==> src/rtl/stream_demux3.sv <==
// stream_demux3: registered 1-to-3 valid/ready stream demultiplexer.
// Each accepted word is routed by in_sel to a one-entry output register on
// port 0..2. The code 2'b11 drops the word, pulses err_pulse, sets err_sticky
// and bumps a saturating drop counter.
module stream_demux3 #(
    parameter int W     = 8,
    parameter int CNT_W = 8
) (
    input  logic               clk,
    input  logic               rst,
    input  logic               in_valid,
    output logic               in_ready,
    input  logic [1:0]         in_sel,
    input  logic [W-1:0]       in_data,
    output logic [2:0]         out_valid,
    input  logic [2:0]         out_ready,
    output logic [3*W-1:0]     out_data,
    output logic               err_pulse,
    output logic               err_sticky,
    input  logic               err_clr,
    output logic [CNT_W-1:0]   drop_cnt
);

    // Per-port state: full flag and payload register.
    logic [2:0]       v_q, v_d;
    logic [W-1:0]     d_q [3];
    logic [W-1:0]     d_d [3];

    // Error / drop bookkeeping.
    logic             err_pulse_q, err_pulse_d;
    logic             err_sticky_q, err_sticky_d;
    logic [CNT_W-1:0] drop_cnt_q, drop_cnt_d;

    // Decoded select and handshake terms.
    logic [2:0]       sel_oh;
    logic             accept;
    logic             illegal;

    // Full parallel select decode; code 3 maps to "no port".
    always_comb begin
        // NOTE: every always_comb output gets a default first so no path leaves
        // it unassigned; an unassigned path would infer a latch.
        sel_oh = 3'b000;
        case (in_sel)
            2'd0:    sel_oh = 3'b001;
            2'd1:    sel_oh = 3'b010;
            2'd2:    sel_oh = 3'b100;
            default: sel_oh = 3'b000;
        endcase
    end

    // Ready is per destination: a full port only stalls words aimed at it.
    always_comb begin
        if (sel_oh == 3'b000) begin
            in_ready = 1'b1;
        end else begin
            in_ready = |(sel_oh & (~v_q | out_ready));
        end
        accept  = in_valid & in_ready;
        illegal = accept & (sel_oh == 3'b000);
    end

    // Next-state logic: per-port load/drain and the drop/error bookkeeping.
    always_comb begin
        v_d          = v_q;
        d_d          = d_q;
        err_pulse_d  = illegal;
        err_sticky_d = err_sticky_q;
        drop_cnt_d   = drop_cnt_q;

        for (int k = 0; k < 3; k++) begin
            // A load on the same edge as a drain wins, keeping the port full.
            if (accept && sel_oh[k]) begin
                v_d[k] = 1'b1;
                d_d[k] = in_data;
            end else if (v_q[k] && out_ready[k]) begin
                v_d[k] = 1'b0;
            end
        end

        // Set has priority over clear so a drop is never lost to err_clr.
        if (illegal) begin
            err_sticky_d = 1'b1;
        end else if (err_clr) begin
            err_sticky_d = 1'b0;
        end

        if (illegal && (drop_cnt_q != {CNT_W{1'b1}})) begin
            drop_cnt_d = drop_cnt_q + 1'b1;
        end
    end

    // State registers with synchronous active-high reset.
    always_ff @(posedge clk) begin
        // NOTE: sequential state uses non-blocking assignments only, so every
        // register samples pre-edge values regardless of statement order.
        if (rst) begin
            v_q          <= 3'b000;
            // NOTE: payload registers are reset too because out_data must read
            // zero after reset; they are flops, not a memory array.
            for (int k = 0; k < 3; k++) begin
                d_q[k] <= '0;
            end
            err_pulse_q  <= 1'b0;
            err_sticky_q <= 1'b0;
            drop_cnt_q   <= '0;
        end else begin
            v_q          <= v_d;
            for (int k = 0; k < 3; k++) begin
                d_q[k] <= d_d[k];
            end
            err_pulse_q  <= err_pulse_d;
            err_sticky_q <= err_sticky_d;
            drop_cnt_q   <= drop_cnt_d;
        end
    end

    assign out_valid  = v_q;
    assign out_data   = {d_q[2], d_q[1], d_q[0]};
    assign err_pulse  = err_pulse_q;
    assign err_sticky = err_sticky_q;
    assign drop_cnt   = drop_cnt_q;

endmodule

==> config.mk <==
export PLATFORM = asap7
export DESIGN_NAME = stream_demux3
export DESIGN_NICKNAME = d
export VERILOG_FILES = /design/src/rtl/stream_demux3.sv
export SDC_FILE = /design/constraint.sdc
export NUM_CORES = 1
export LEC_CHECK = 0
export BUFFER_PORTS_ARGS = -buffer_cell BUFx2_ASAP7_75t_R
export CAP_MARGIN = 20
export CORE_MARGIN = 1.5
export CORE_UTILIZATION = 40
export CORNER = WC
export DETAILED_ROUTE_END_ITERATION = 10
export GPL_ROUTABILITY_DRIVEN = 0
export PLACE_DENSITY = 0.76
export SETUP_SLACK_MARGIN = 2.0
export SYNTH_ARGS = -nofsm -noshare
export SYNTH_HDL_FRONTEND = slang
export SYNTH_SLANG_ARGS = --single-unit
==> constraint.sdc <==
# times in ps, capacitances in fF
create_clock -name clk -period 820 [get_ports clk]
set_clock_uncertainty 5 [all_clocks]
set_input_delay 123 -clock clk [delete_from_list [all_inputs] [get_ports clk]]
set_output_delay 123 -clock clk [all_outputs]
set_load 5 [all_outputs]
== Yosys cells after proc, flatten, opt, wreduce, memory -nomap -nowiden ==
Index checks and enable logic that the tools add are counted.
Storage, ports and cells
  flip-flop bits (word level): 37
  input bits: 17
  output and inout port bits: 38
  word-level logic and storage cells: 42
Operators by class
  add/sub/neg operators: 1
  eq/ne operators: 3
  mux-type cells: 10
  bitwise logic cells: 5
  reductions and logical operators: 14
Operator list (number)
  $mux 1: 9
  $pmux 3 s3: 1
  $add 8x1->8 const B: 1
  $ne 8x8->1 const B: 1
  $reduce_bool 2->1: 4
  $logic_and 1x1->1: 7
  $and 3x3->3: 1
  $logic_not 3->1: 1
  $not 3->3: 1
  $or 3x3->3: 1
  $reduce_or 3->1: 1
  $and 1x1->1: 2
  $eq 2x1->1 const B: 1
  $eq 2x2->1 const B: 1
  $logic_not 2->1: 1

== Depth between registers and ports, before layout ==
Gate-level depths: netlist of run 1.
  depth in word-level cells: 8
  gate-level depth with buffers: 8
  depth with buffers taken out: 4

== Worst setup path after synthesis of run 1 ==
No wires, ideal clock.
  path kind: input to register
  start: input in_sel[0]
  end: register d_q (netlist bit out_data[13])
  library setup time: 27.3 ps
  arrival time: 364.4 ps
  required time: 787.7 ps
  path slack: 423.3 ps
  stages: 8
  path buffers: 4
  path through: BUFx6f INVx2 OR4x1 BUFx6f BUFx6f NAND2x1 OA211x2 BUFx3
Between the ends
  word-level cells in the longest chain between the ends: 7
  elaborated cells on any way between the ends: 10
  classes of those cells: eq/ne: 2; mux: 2; bitwise: 2; reduce/logical: 4
Ends and longest elaborated chain
  start, declared: RTL line 13  | input logic [1:0] in_sel,
  $eq 2x2->1, or another cell as far along: RTL line 44  | case (in_sel)
  $pmux 3 s3 (*): RTL line 44
  $and 3x3->3: RTL line 57  | in_ready = |(sel_oh & (~v_q | out_ready));
  $reduce_or 3->1: RTL line 57
  $mux 1: RTL line 54  | if (sel_oh == 3'b000) begin
  $and 1x1->1: RTL line 59  | accept = in_valid & in_ready;
  $logic_and 1x1->1 (*): RTL line 73  | if (accept && sel_oh[k]) begin
  end signal, assigned by index: RTL line 110  | d_q[k] <= d_d[k];
  end, declared: RTL line 26  | logic [W-1:0] d_q [3];
Mark *: on every way between the ends. The rest lies on a longest branch, timed or not.
A chain may end at the register's enable or synchronous reset.

== Worst setup path after layout of run 1 ==
  start: input in_sel[0]
  end: output in_ready
Between the ends
  word-level cells in the longest chain between the ends: 5
  elaborated cells on any way between the ends: 8
  classes of those cells: eq/ne: 2; mux: 2; bitwise: 1; reduce/logical: 3
Ends and longest elaborated chain
  $eq 2x2->1, or another cell as far along: RTL line 44
  $pmux 3 s3 (*): RTL line 44
  $and 3x3->3: RTL line 57
  $reduce_or 3->1: RTL line 57
  $mux 1 (*): RTL line 54
  end, declared: RTL line 12  | output logic in_ready,
Marked as above.

==> results of run 1 <==
-- sequential cells by signal, indices dropped and copies added, names as in the netlist --
| register | count |
|---|---|
| out_data | 24 |
| out_valid | 3 |
| err_pulse | 1 |
| drop_cnt | 8 |
| err_sticky | 1 |
-- layout by cell type, fill, tap and decap left out, drive strengths merged --
cell type  count
BUF           62
INV           44
DFFHQN        37
OA211         28
NAND2         25
OR4           10
NOR2           8
OA21           7
AND3           5
OR3            3
AO21           2
AND2           1
NAND3          1
OR2            1
OAI22          1
OR5            1
AOI211         1
AO221          1
-- cells in the mapped netlist --
library cell,instances,area [um^2]
INVx1,40,1.75
DFFHQNx1,37,10.8
OA211x2,28,3.27
NAND2x1,25,2.19
BUFx3,24,2.10
OR4x1,10,1.02
NOR2x1,8,0.700
BUFx6f,7,1.02
OA21x2,7,0.714
BUFx2,6,0.437
AND3x1,5,0.437
INVx2,3,0.175
OR3x1,3,0.262
AO21x1,2,0.175
AND2x2,1,0.0875
AO221x1,1,0.146
AOI211x1,1,0.175
BUFx4f,1,0.117
NAND3x2,1,0.292
OAI22x1,1,0.146
OR2x2,1,0.0875
OR5x1,1,0.117
-- worst paths after layout --
| kind | to | slack, ps | cells past startpoint |
|---|---|---|---|
| setup / recovery | in_ready | 374 | 5 |
| hold / removal | drop_cnt[7] | 55 | 2 |
| setup reg to reg | out_data[2] | 435 | 4 |
| hold reg to reg | drop_cnt[7] | 77 | 1 |
-- worst max-delay path, stage by stage --
cell and delay [ps]:
BUFx2 43, INVx2 24, OR4x1 59, AND3x1 26, BUFx2 41
-- metal layers --
| metal | global-route usage (%) | vias to the layer above | wire [um] |
|---|---|---|---|
| M7 | 0 | - | 0 |
| M3 | 9.03 | 81 | 213 |
| M1 | - | 708 | - |
| M5 | 2.40 | 0 | 26 |
| M2 | 9.74 | 874 | 203 |
| M6 | 0 | 0 | 0 |
| M4 | 2.32 | 31 | 33 |
-- cell families (layout without fill, tap and decap cells) --
kind of cell	count (synthesis)	in the layout	synth area share [%]
simple gates	55	55	19.8
compound gates	40	40	17.6
buf+inv	81	106	21.4
flops	37	37	41.2
-- power by group through the flow --
stage          clock (mW)  sequential [mW]  combinational, mW
2_1_floorplan           0           0.0471             0.0123
6_report           0.0312           0.0454             0.0135
3_3_place_gp            0           0.0472             0.0134
5_1_grt            0.0330           0.0456             0.0141
3_5_place_dp            0           0.0472             0.0136
4_1_cts            0.0315           0.0454             0.0136
-- area by class of cell --
type,instances,area share [%]
flip-flops and latches,37,36.9
multi-input cells,95,33.6
repair buffers,55,13.7
inverters,43,6.59
well taps,58,5.79
clock buffers,7,3.14
clock inverters,1,0.250
-- stage by stage --
stage                     std cells  area [um^2]  hold slack, ps
final                           296         29.2            55.4
after global routing            296         29.2            48.9
after CTS                       296         29.2            53.2
after detailed placement        288         28.2            77.6
after global placement          288         28.2            77.4
after floorplan                 213         26.2            74.2
==> flow_metrics.py, run 1 <==
metrics = {
    "clock_tree": {
        "cts_max_path_buffers": 2,
        "numCtsBuffers": 5,
        "root_buffer": "BUFx2",
        "cts.reportedPaths.clkPinSlew_ps": 55,
        "htree_levels": 2,
        "cts_tree": "built",
        "insertion_delay_ps": 79,
        "cts_setup_buffers": 0,
        "post_cts_resized": 0,
        "cts_hold_buf": 0,
        "cts.sinks": 37,
    },
    "final_layout": {
        "multi_input_area_um2": 9.81,
        "drive_gt1_share_pct": 43.7,
        "num-nets-final": 254,
        "seq_area_um2": 10.8,
        "diodes": 0,
        "fillCellCount": 376,
        "fin_util_pct": 46.4,
        "syn2layout_area_growth_pct": 11.5,
    },
    "die": {
        "start_util_pct": 41.6,
        "rows": 29,
        "die_area_um2": 123,
        "die_w_um": 11.1,
        "die_h_um": 11.1,
        "core_area_um2": 63.0,
        "io_pins": 55,
    },
    "sta": {
        "hold_viol": 0,
        "rsz0062_at_grt": "false",
        "final_max_slew_viol_count": 0,
        "setup_viol": 0,
        "slew_headroom_pct": 30.9,
        "fmax_mhz": 2240,
        "setup_tns_ps": 0,
        "worstMarginPinSlew_ps": 221,
        "fin_crit_sh_pct": 54.4,
        "final.setup.worst_slack_ps": 374,
        "period_minus_slack_ps": 446,
    },
    "worst_setup_path": {
        "worstSetupEndpointType": "output pin",
        "critPathMaxFanout": 8,
        "worstPathRequired_ps": 692,
        "worstSetupPathType": "input pin to output pin",
        "worstReg2RegStart": "out_valid[0]",
        "arrival_ps": 318,
        "cp-startpoint": "in_sel[0]",
        "crit_path_start_kind": "input pin",
    },
    "logic_synthesis": {
        "ys_ff_latch": 37,
        "syn_area_um2": 26.2,
        "syn-num-nets": 230,
        "yosysUniqueCellTypes": 22,
        "yosysSeqAreaShare_pct": 41.2,
        "avgSynthCellArea_um2": 0.123,
        "synth_warnings": 1,
        "synthCells": 213,
    },
    "worst_hold_path": {
        "hold_class": "input pin to flip-flop",
        "hold_start": "rst",
    },
    "placed_design": {
        "post-place-ws_ps": 374,
        "portBuffers": 54,
        "hpwl_um": 362,
    },
    "power_and_ir_drop": {
        "seqPwrFrac_pct": 50.4,
        "total_power_mw": 0.0900,
        "p_leak_nw": 378,
        "p_per_area_nw_per_um2": 3080,
        "switchingPower_mw": 0.0236,
        "p_sw_share_pct": 26.2,
        "clkPwrFrac_pct": 34.6,
        "pwr-share-comb_pct": 15.0,
        "p_int_mw": 0.0661,
        "peakVddDrop_mv": 0.971,
    },
    "detailed_routing": {
        "vias": 1694,
        "dr.pass1.iters": 2,
        "drtAntennaViolNets": 0,
        "viasPerCell": 5.72,
        "routed_wl_um": 477,
        "routedWlPerCell_um": 1.61,
        "drc": 0,
        "drt_iter0_markers": 29,
    },
    "job": {
        "max-cap-violations": 0,
    },
    "global_routing": {
        "grt_pass1_vias": 1636,
        "grt_usage_pct": 4.79,
        "grt_overflow_total": 0,
        "grt_max_degree": 19,
        "grt_pass1_wl_um": 746,
    },
    "status": {
        "status": "finished clean",
    },
}
No activity file was read; power rests on OpenSTA's default activity.
==> run 2, diff against run 1 <==
ABC_AREA = 1   (was unset)
PLACE_DENSITY = 0.75   (was 0.76)
clock period = 440 ps   (was 820 ps; I/O delays follow)
==> flow_metrics.py, run 2 <==
metrics = {
    "status": {
        "status": "finished clean",
    },
    "clock_tree": {
        "cts_hold_buf": 0,
        "cts.reportedPaths.clkPinSlew_ps": 57,
        "numCtsBuffers": 5,
        "insertion_delay_ps": 80,
        "htree_levels": 2,
        "cts_max_path_buffers": 2,
        "cts.sinks": 37,
        "cts_tree": "built",
        "post_cts_resized": 0,
        "cts_setup_buffers": 0,
        "root_buffer": "BUFx2",
    },
    "die": {
        "die_h_um": 11.7,
        "io_pins": 55,
        "die_w_um": 11.7,
        "core_area_um2": 72.3,
        "die_area_um2": 136,
        "start_util_pct": 41.5,
        "rows": 31,
    },
    "logic_synthesis": {
        "yosys-top-cells-area": "DFFHQNx1 (36%), NAND3x1 (13%), AOI21x1 (13%)",
        "synthFlopType": "DFFHQNx1",
        "synth_warnings": 1,
        "ys_ff_latch": 37,
        "yosysUniqueCellTypes": 23,
        "synth_top_area_share_pct": 35.9,
        "yosysMostFrequentCell": "INVx1",
        "yosys.area.top_type": "DFFHQNx1",
        "synthArstFlopShare_pct": 0,
        "synthCells": 224,
        "yosysSeqAreaShare_pct": 35.9,
        "syn-num-nets": 241,
        "syn_area_um2": 30.0,
        "avgSynthCellArea_um2": 0.134,
        "synth_common_cells": "INVx1 (43), DFFHQNx1 (37), AOI21x1 (34)",
    },
    "sta": {
        "rsz0062_at_grt": "false",
        "setup_viol": 0,
        "hold_viol": 0,
        "period_minus_slack_ps": 391,
        "final_max_slew_viol_count": 0,
        "hold_slack_ps": 13.4,
        "fin_crit_sh_pct": 88.9,
        "fmax_mhz": 2560,
        "setup_tns_ps": 0,
        "slew_headroom_pct": 35.8,
        "worstMarginPinSlew_ps": 205,
    },
    "global_routing": {
        "grt_pass1_wl_um": 957,
        "grt_usage_pct": 5.46,
        "grt_overflow_total": 0,
        "grt_max_degree": 31,
        "grt_pass1_vias": 1958,
    },
    "worst_setup_path": {
        "crit_path_start_kind": "flip-flop",
        "arrival_ps": 439,
        "critPathMaxFanout": 5,
        "worstSetupPathType": "flip-flop to flip-flop",
        "worstReg2RegStart": "drop_cnt[2]",
        "worstPathRequired_ps": 488,
        "cp-startpoint": "drop_cnt[2]",
        "worstSetupEndpointType": "flip-flop",
    },
    "detailed_routing": {
        "drtAntennaViolNets": 0,
        "m4_length_um": 35,
        "vias": 2010,
        "dr.pass1.iters": 2,
        "wl_m2_um": 238,
        "drc": 0,
        "routed_wl_um": 577,
        "drt_iter0_markers": 27,
        "routedWlPerCell_um": 1.67,
        "viasPerCell": 5.83,
        "route.m3.wl_um": 266,
    },
    "final_layout": {
        "drive_gt1_share_pct": 29.0,
        "seq_area_um2": 10.8,
        "num-nets-final": 299,
        "syn2layout_area_growth_pct": 19.2,
        "fin_util_pct": 49.5,
        "fillCellCount": 408,
        "multi_input_area_um2": 15.6,
        "layout_common_cells": "BUFx2 (63), INVx1 (43), DFFHQNx1 (37), AOI21x1 (34), NAND3x1 (25)",
        "final_common_cell": "BUFx2",
        "largest_reg_flops": 24,
        "instances_no_fill": 345,
        "diodes": 0,
    },
    "power_and_ir_drop": {
        "p_per_area_nw_per_um2": 4500,
        "total_power_mw": 0.161,
        "p_leak_nw": 416,
        "peakVddDrop_mv": 1.40,
    },
    "worst_hold_path": {
        "hold_class": "input pin to flip-flop",
        "hold_start": "out_ready[1]",
    },
    "placed_design": {
        "place_inst": 337,
        "hpwl_um": 464,
        "portBuffers": 54,
    },
    "job": {
        "max-cap-violations": 0,
    },
}
run 2: worst max-delay path, stage by stage, from the launching register on:
cell,delay [ps]
DFFHQNx1,111
NOR2x1,46
NAND3x1,57
NOR2x1,44
AOI21x1,56
NAND2x1,26
AOI21x1,21
run 2: cell families after synthesis:
logic type / after synthesis / share of synthesized area, %
AO/OA/AOI/OAI: 64 / 24.7
XOR/XNOR: 3 / 1.60
AND/OR/NAND/NOR: 64 / 25.8
buffers and inverters: 56 / 12.0
flip-flops: 37 / 35.9
run 2: worst paths after layout:
kind                  end  slack (ps)  cells past startpoint
min          out_valid[1]          13                      3
max reg2reg   drop_cnt[4]          49                      6
max           drop_cnt[4]          49                      6
min reg2reg   drop_cnt[7]          84                      1
run 2: per-layer routing:
layer,global-route usage [%],up-vias,share of wire [%]
M2,12.2,1057,41
M3,10.1,90,46
M5,2.61,0,6.2
M4,1.91,37,6.1
M1,-,826,-
M7,0,-,0
M6,0,0,0
run 2: cell type report:
| type | instances | area share (%) |
|---|---|---|
| multi-input combinational | 131 | 43.6 |
| sequential | 37 | 30.1 |
| timing repair buffer | 60 | 12.5 |
| inverter | 47 | 6.31 |
| tap | 62 | 5.05 |
| clock buffer | 8 | 2.36 |
run 2: metrics by stage:
step | cell area [um^2] | setup slack [ps]
2_1_floorplan | 30.0 | 81.9
3_3_place_gp | 35.0 | 63.1
3_5_place_dp | 35.0 | 55.6
4_1_cts | 35.8 | 47.9
5_1_grt | 35.8 | 31.9
6_report | 35.8 | 48.9
run 2: power breakdown:
part           total (mW)  leakage [nW]  switching (mW)  internal (mW)
combinational      0.0285           307          0.0201        0.00812
sequential         0.0814          94.8        0.000744         0.0806
clock              0.0512          14.1          0.0256         0.0257
==> run 3, diff against run 2 <==
PLACE_DENSITY = unset   (was 0.75)
PLACE_DENSITY_LB_ADDON = 0.15   (was unset)
SETUP_SLACK_MARGIN = unset   (was 2.0)
==> flow_metrics.py, run 3 (synthesis gave the netlist of run 2 again) <==
metrics = {
    "status": {
        "status": "finished clean",
    },
    "clock_tree": {
        "cts.sinks": 37,
        "cts_tree": "built",
        "htree_levels": 2,
        "cts.reportedPaths.clkPinSlew_ps": 54,
        "insertion_delay_ps": 78,
        "cts_max_path_buffers": 2,
        "cts_setup_buffers": 0,
        "post_cts_resized": 0,
        "cts_hold_buf": 0,
        "numCtsBuffers": 5,
        "root_buffer": "BUFx2",
    },
    "detailed_routing": {
        "drtAntennaViolNets": 0,
        "routed_wl_um": 540,
        "drc": 0,
        "dr.pass1.iters": 2,
        "vias": 1941,
        "drt_iter0_markers": 24,
        "routedWlPerCell_um": 1.57,
        "viasPerCell": 5.64,
    },
    "placed_design": {
        "place_inst": 336,
        "place_area_um2": 34.9,
        "hpwl_um": 446,
        "portBuffers": 54,
        "post-place-ws_ps": 48.8,
    },
    "final_layout": {
        "final_common_cell": "BUFx2",
        "largest_reg_flops": 24,
        "syn2layout_area_growth_pct": 18.7,
        "layout_common_cells": "BUFx2 (61), INVx1 (43), DFFHQNx1 (37), AOI21x1 (34), NAND3x1 (25)",
        "drive_gt1_share_pct": 28.7,
        "fin_util_pct": 49.3,
        "num-nets-final": 298,
        "instances_no_fill": 344,
        "fin_area_um2": 35.7,
        "diodes": 0,
    },
    "worst_setup_path": {
        "r2r_slack_ps": 45,
        "arrival_ps": 443,
        "crit_path_start_kind": "flip-flop",
        "worstSetupPathType": "flip-flop to flip-flop",
        "critPathMaxFanout": 5,
        "rr_worst_depth": 6,
        "worstSetupEndpointType": "flip-flop",
        "worstPathRequired_ps": 488,
    },
    "sta": {
        "final.setup.worst_slack_ps": 45.0,
        "hold_slack_ps": 12.0,
        "hold_viol": 0,
        "slew_headroom_pct": 37.0,
        "fmax_mhz": 2530,
        "worstMarginPinSlew_ps": 201,
        "fin_crit_sh_pct": 89.8,
        "rsz0062_at_grt": "false",
        "period_minus_slack_ps": 395,
        "setup_viol": 0,
        "setup_tns_ps": 0,
        "final_max_slew_viol_count": 0,
    },
    "power_and_ir_drop": {
        "peakVddDrop_mv": 0.953,
        "total_power_mw": 0.158,
        "p_per_area_nw_per_um2": 4430,
        "p_leak_nw": 413,
    },
    "die": {
        "rows": 31,
        "core_area_um2": 72.3,
        "die_w_um": 11.7,
        "start_util_pct": 41.5,
        "die_area_um2": 136,
        "io_pins": 55,
        "die_h_um": 11.7,
    },
    "global_routing": {
        "grt_pass1_wl_um": 912,
        "grt_max_degree": 31,
        "grt_usage_pct": 5.16,
        "grt_overflow_total": 0,
        "grt_pass1_vias": 1896,
    },
    "job": {
        "max-cap-violations": 0,
    },
    "worst_hold_path": {
        "min_path_cells": 3,
        "hold_class": "input pin to flip-flop",
    },
}
## run 3: cell types whose count changed in the layout (fill, tap and decap cells not counted), sizes merged
cell	before	now
BUF	68	67
## run 3: cell type report
class / instances / area, um^2
Clock buffer: 8 / 0.802
Fill cell: 414 / 36.7
Inverter: 47 / 2.26
Multi-Input combinational cell: 131 / 15.6
Sequential cell: 37 / 10.8
Tap cell: 62 / 1.81
Timing Repair Buffer: 59 / 4.37
## run 3: where the power goes
group / internal (mW) / switching (mW) / leakage [nW]
sequential: 0.0805 / 0.000725 / 94.8
clock: 0.0229 / 0.0256 / 12.7
combinational: 0.00799 / 0.0197 / 305
## run 3: critical path, cell delays in order (launching register included)
cell and delay (ps):
DFFHQNx1 112, NOR2x1 47, NAND3x1 55, NOR2x1 42
AOI21x1 57, NAND2x1 27, AOI21x1 21
## run 3: layer usage
layer,up-vias,wire length [um],GRT usage [%]
M7,-,0,0
M6,0,0,0
M5,0,36,2.18
M4,38,31,2.29
M3,70,236,9.40
M2,1009,236,11.4
M1,824,-,-
## run 3: path summary, 6_finish.rpt
check,start,endpoint
max,drop_cnt[2],drop_cnt[4]
min,err_clr,err_sticky
max reg2reg,drop_cnt[2],drop_cnt[4]
min reg2reg,drop_cnt[1],drop_cnt[1]
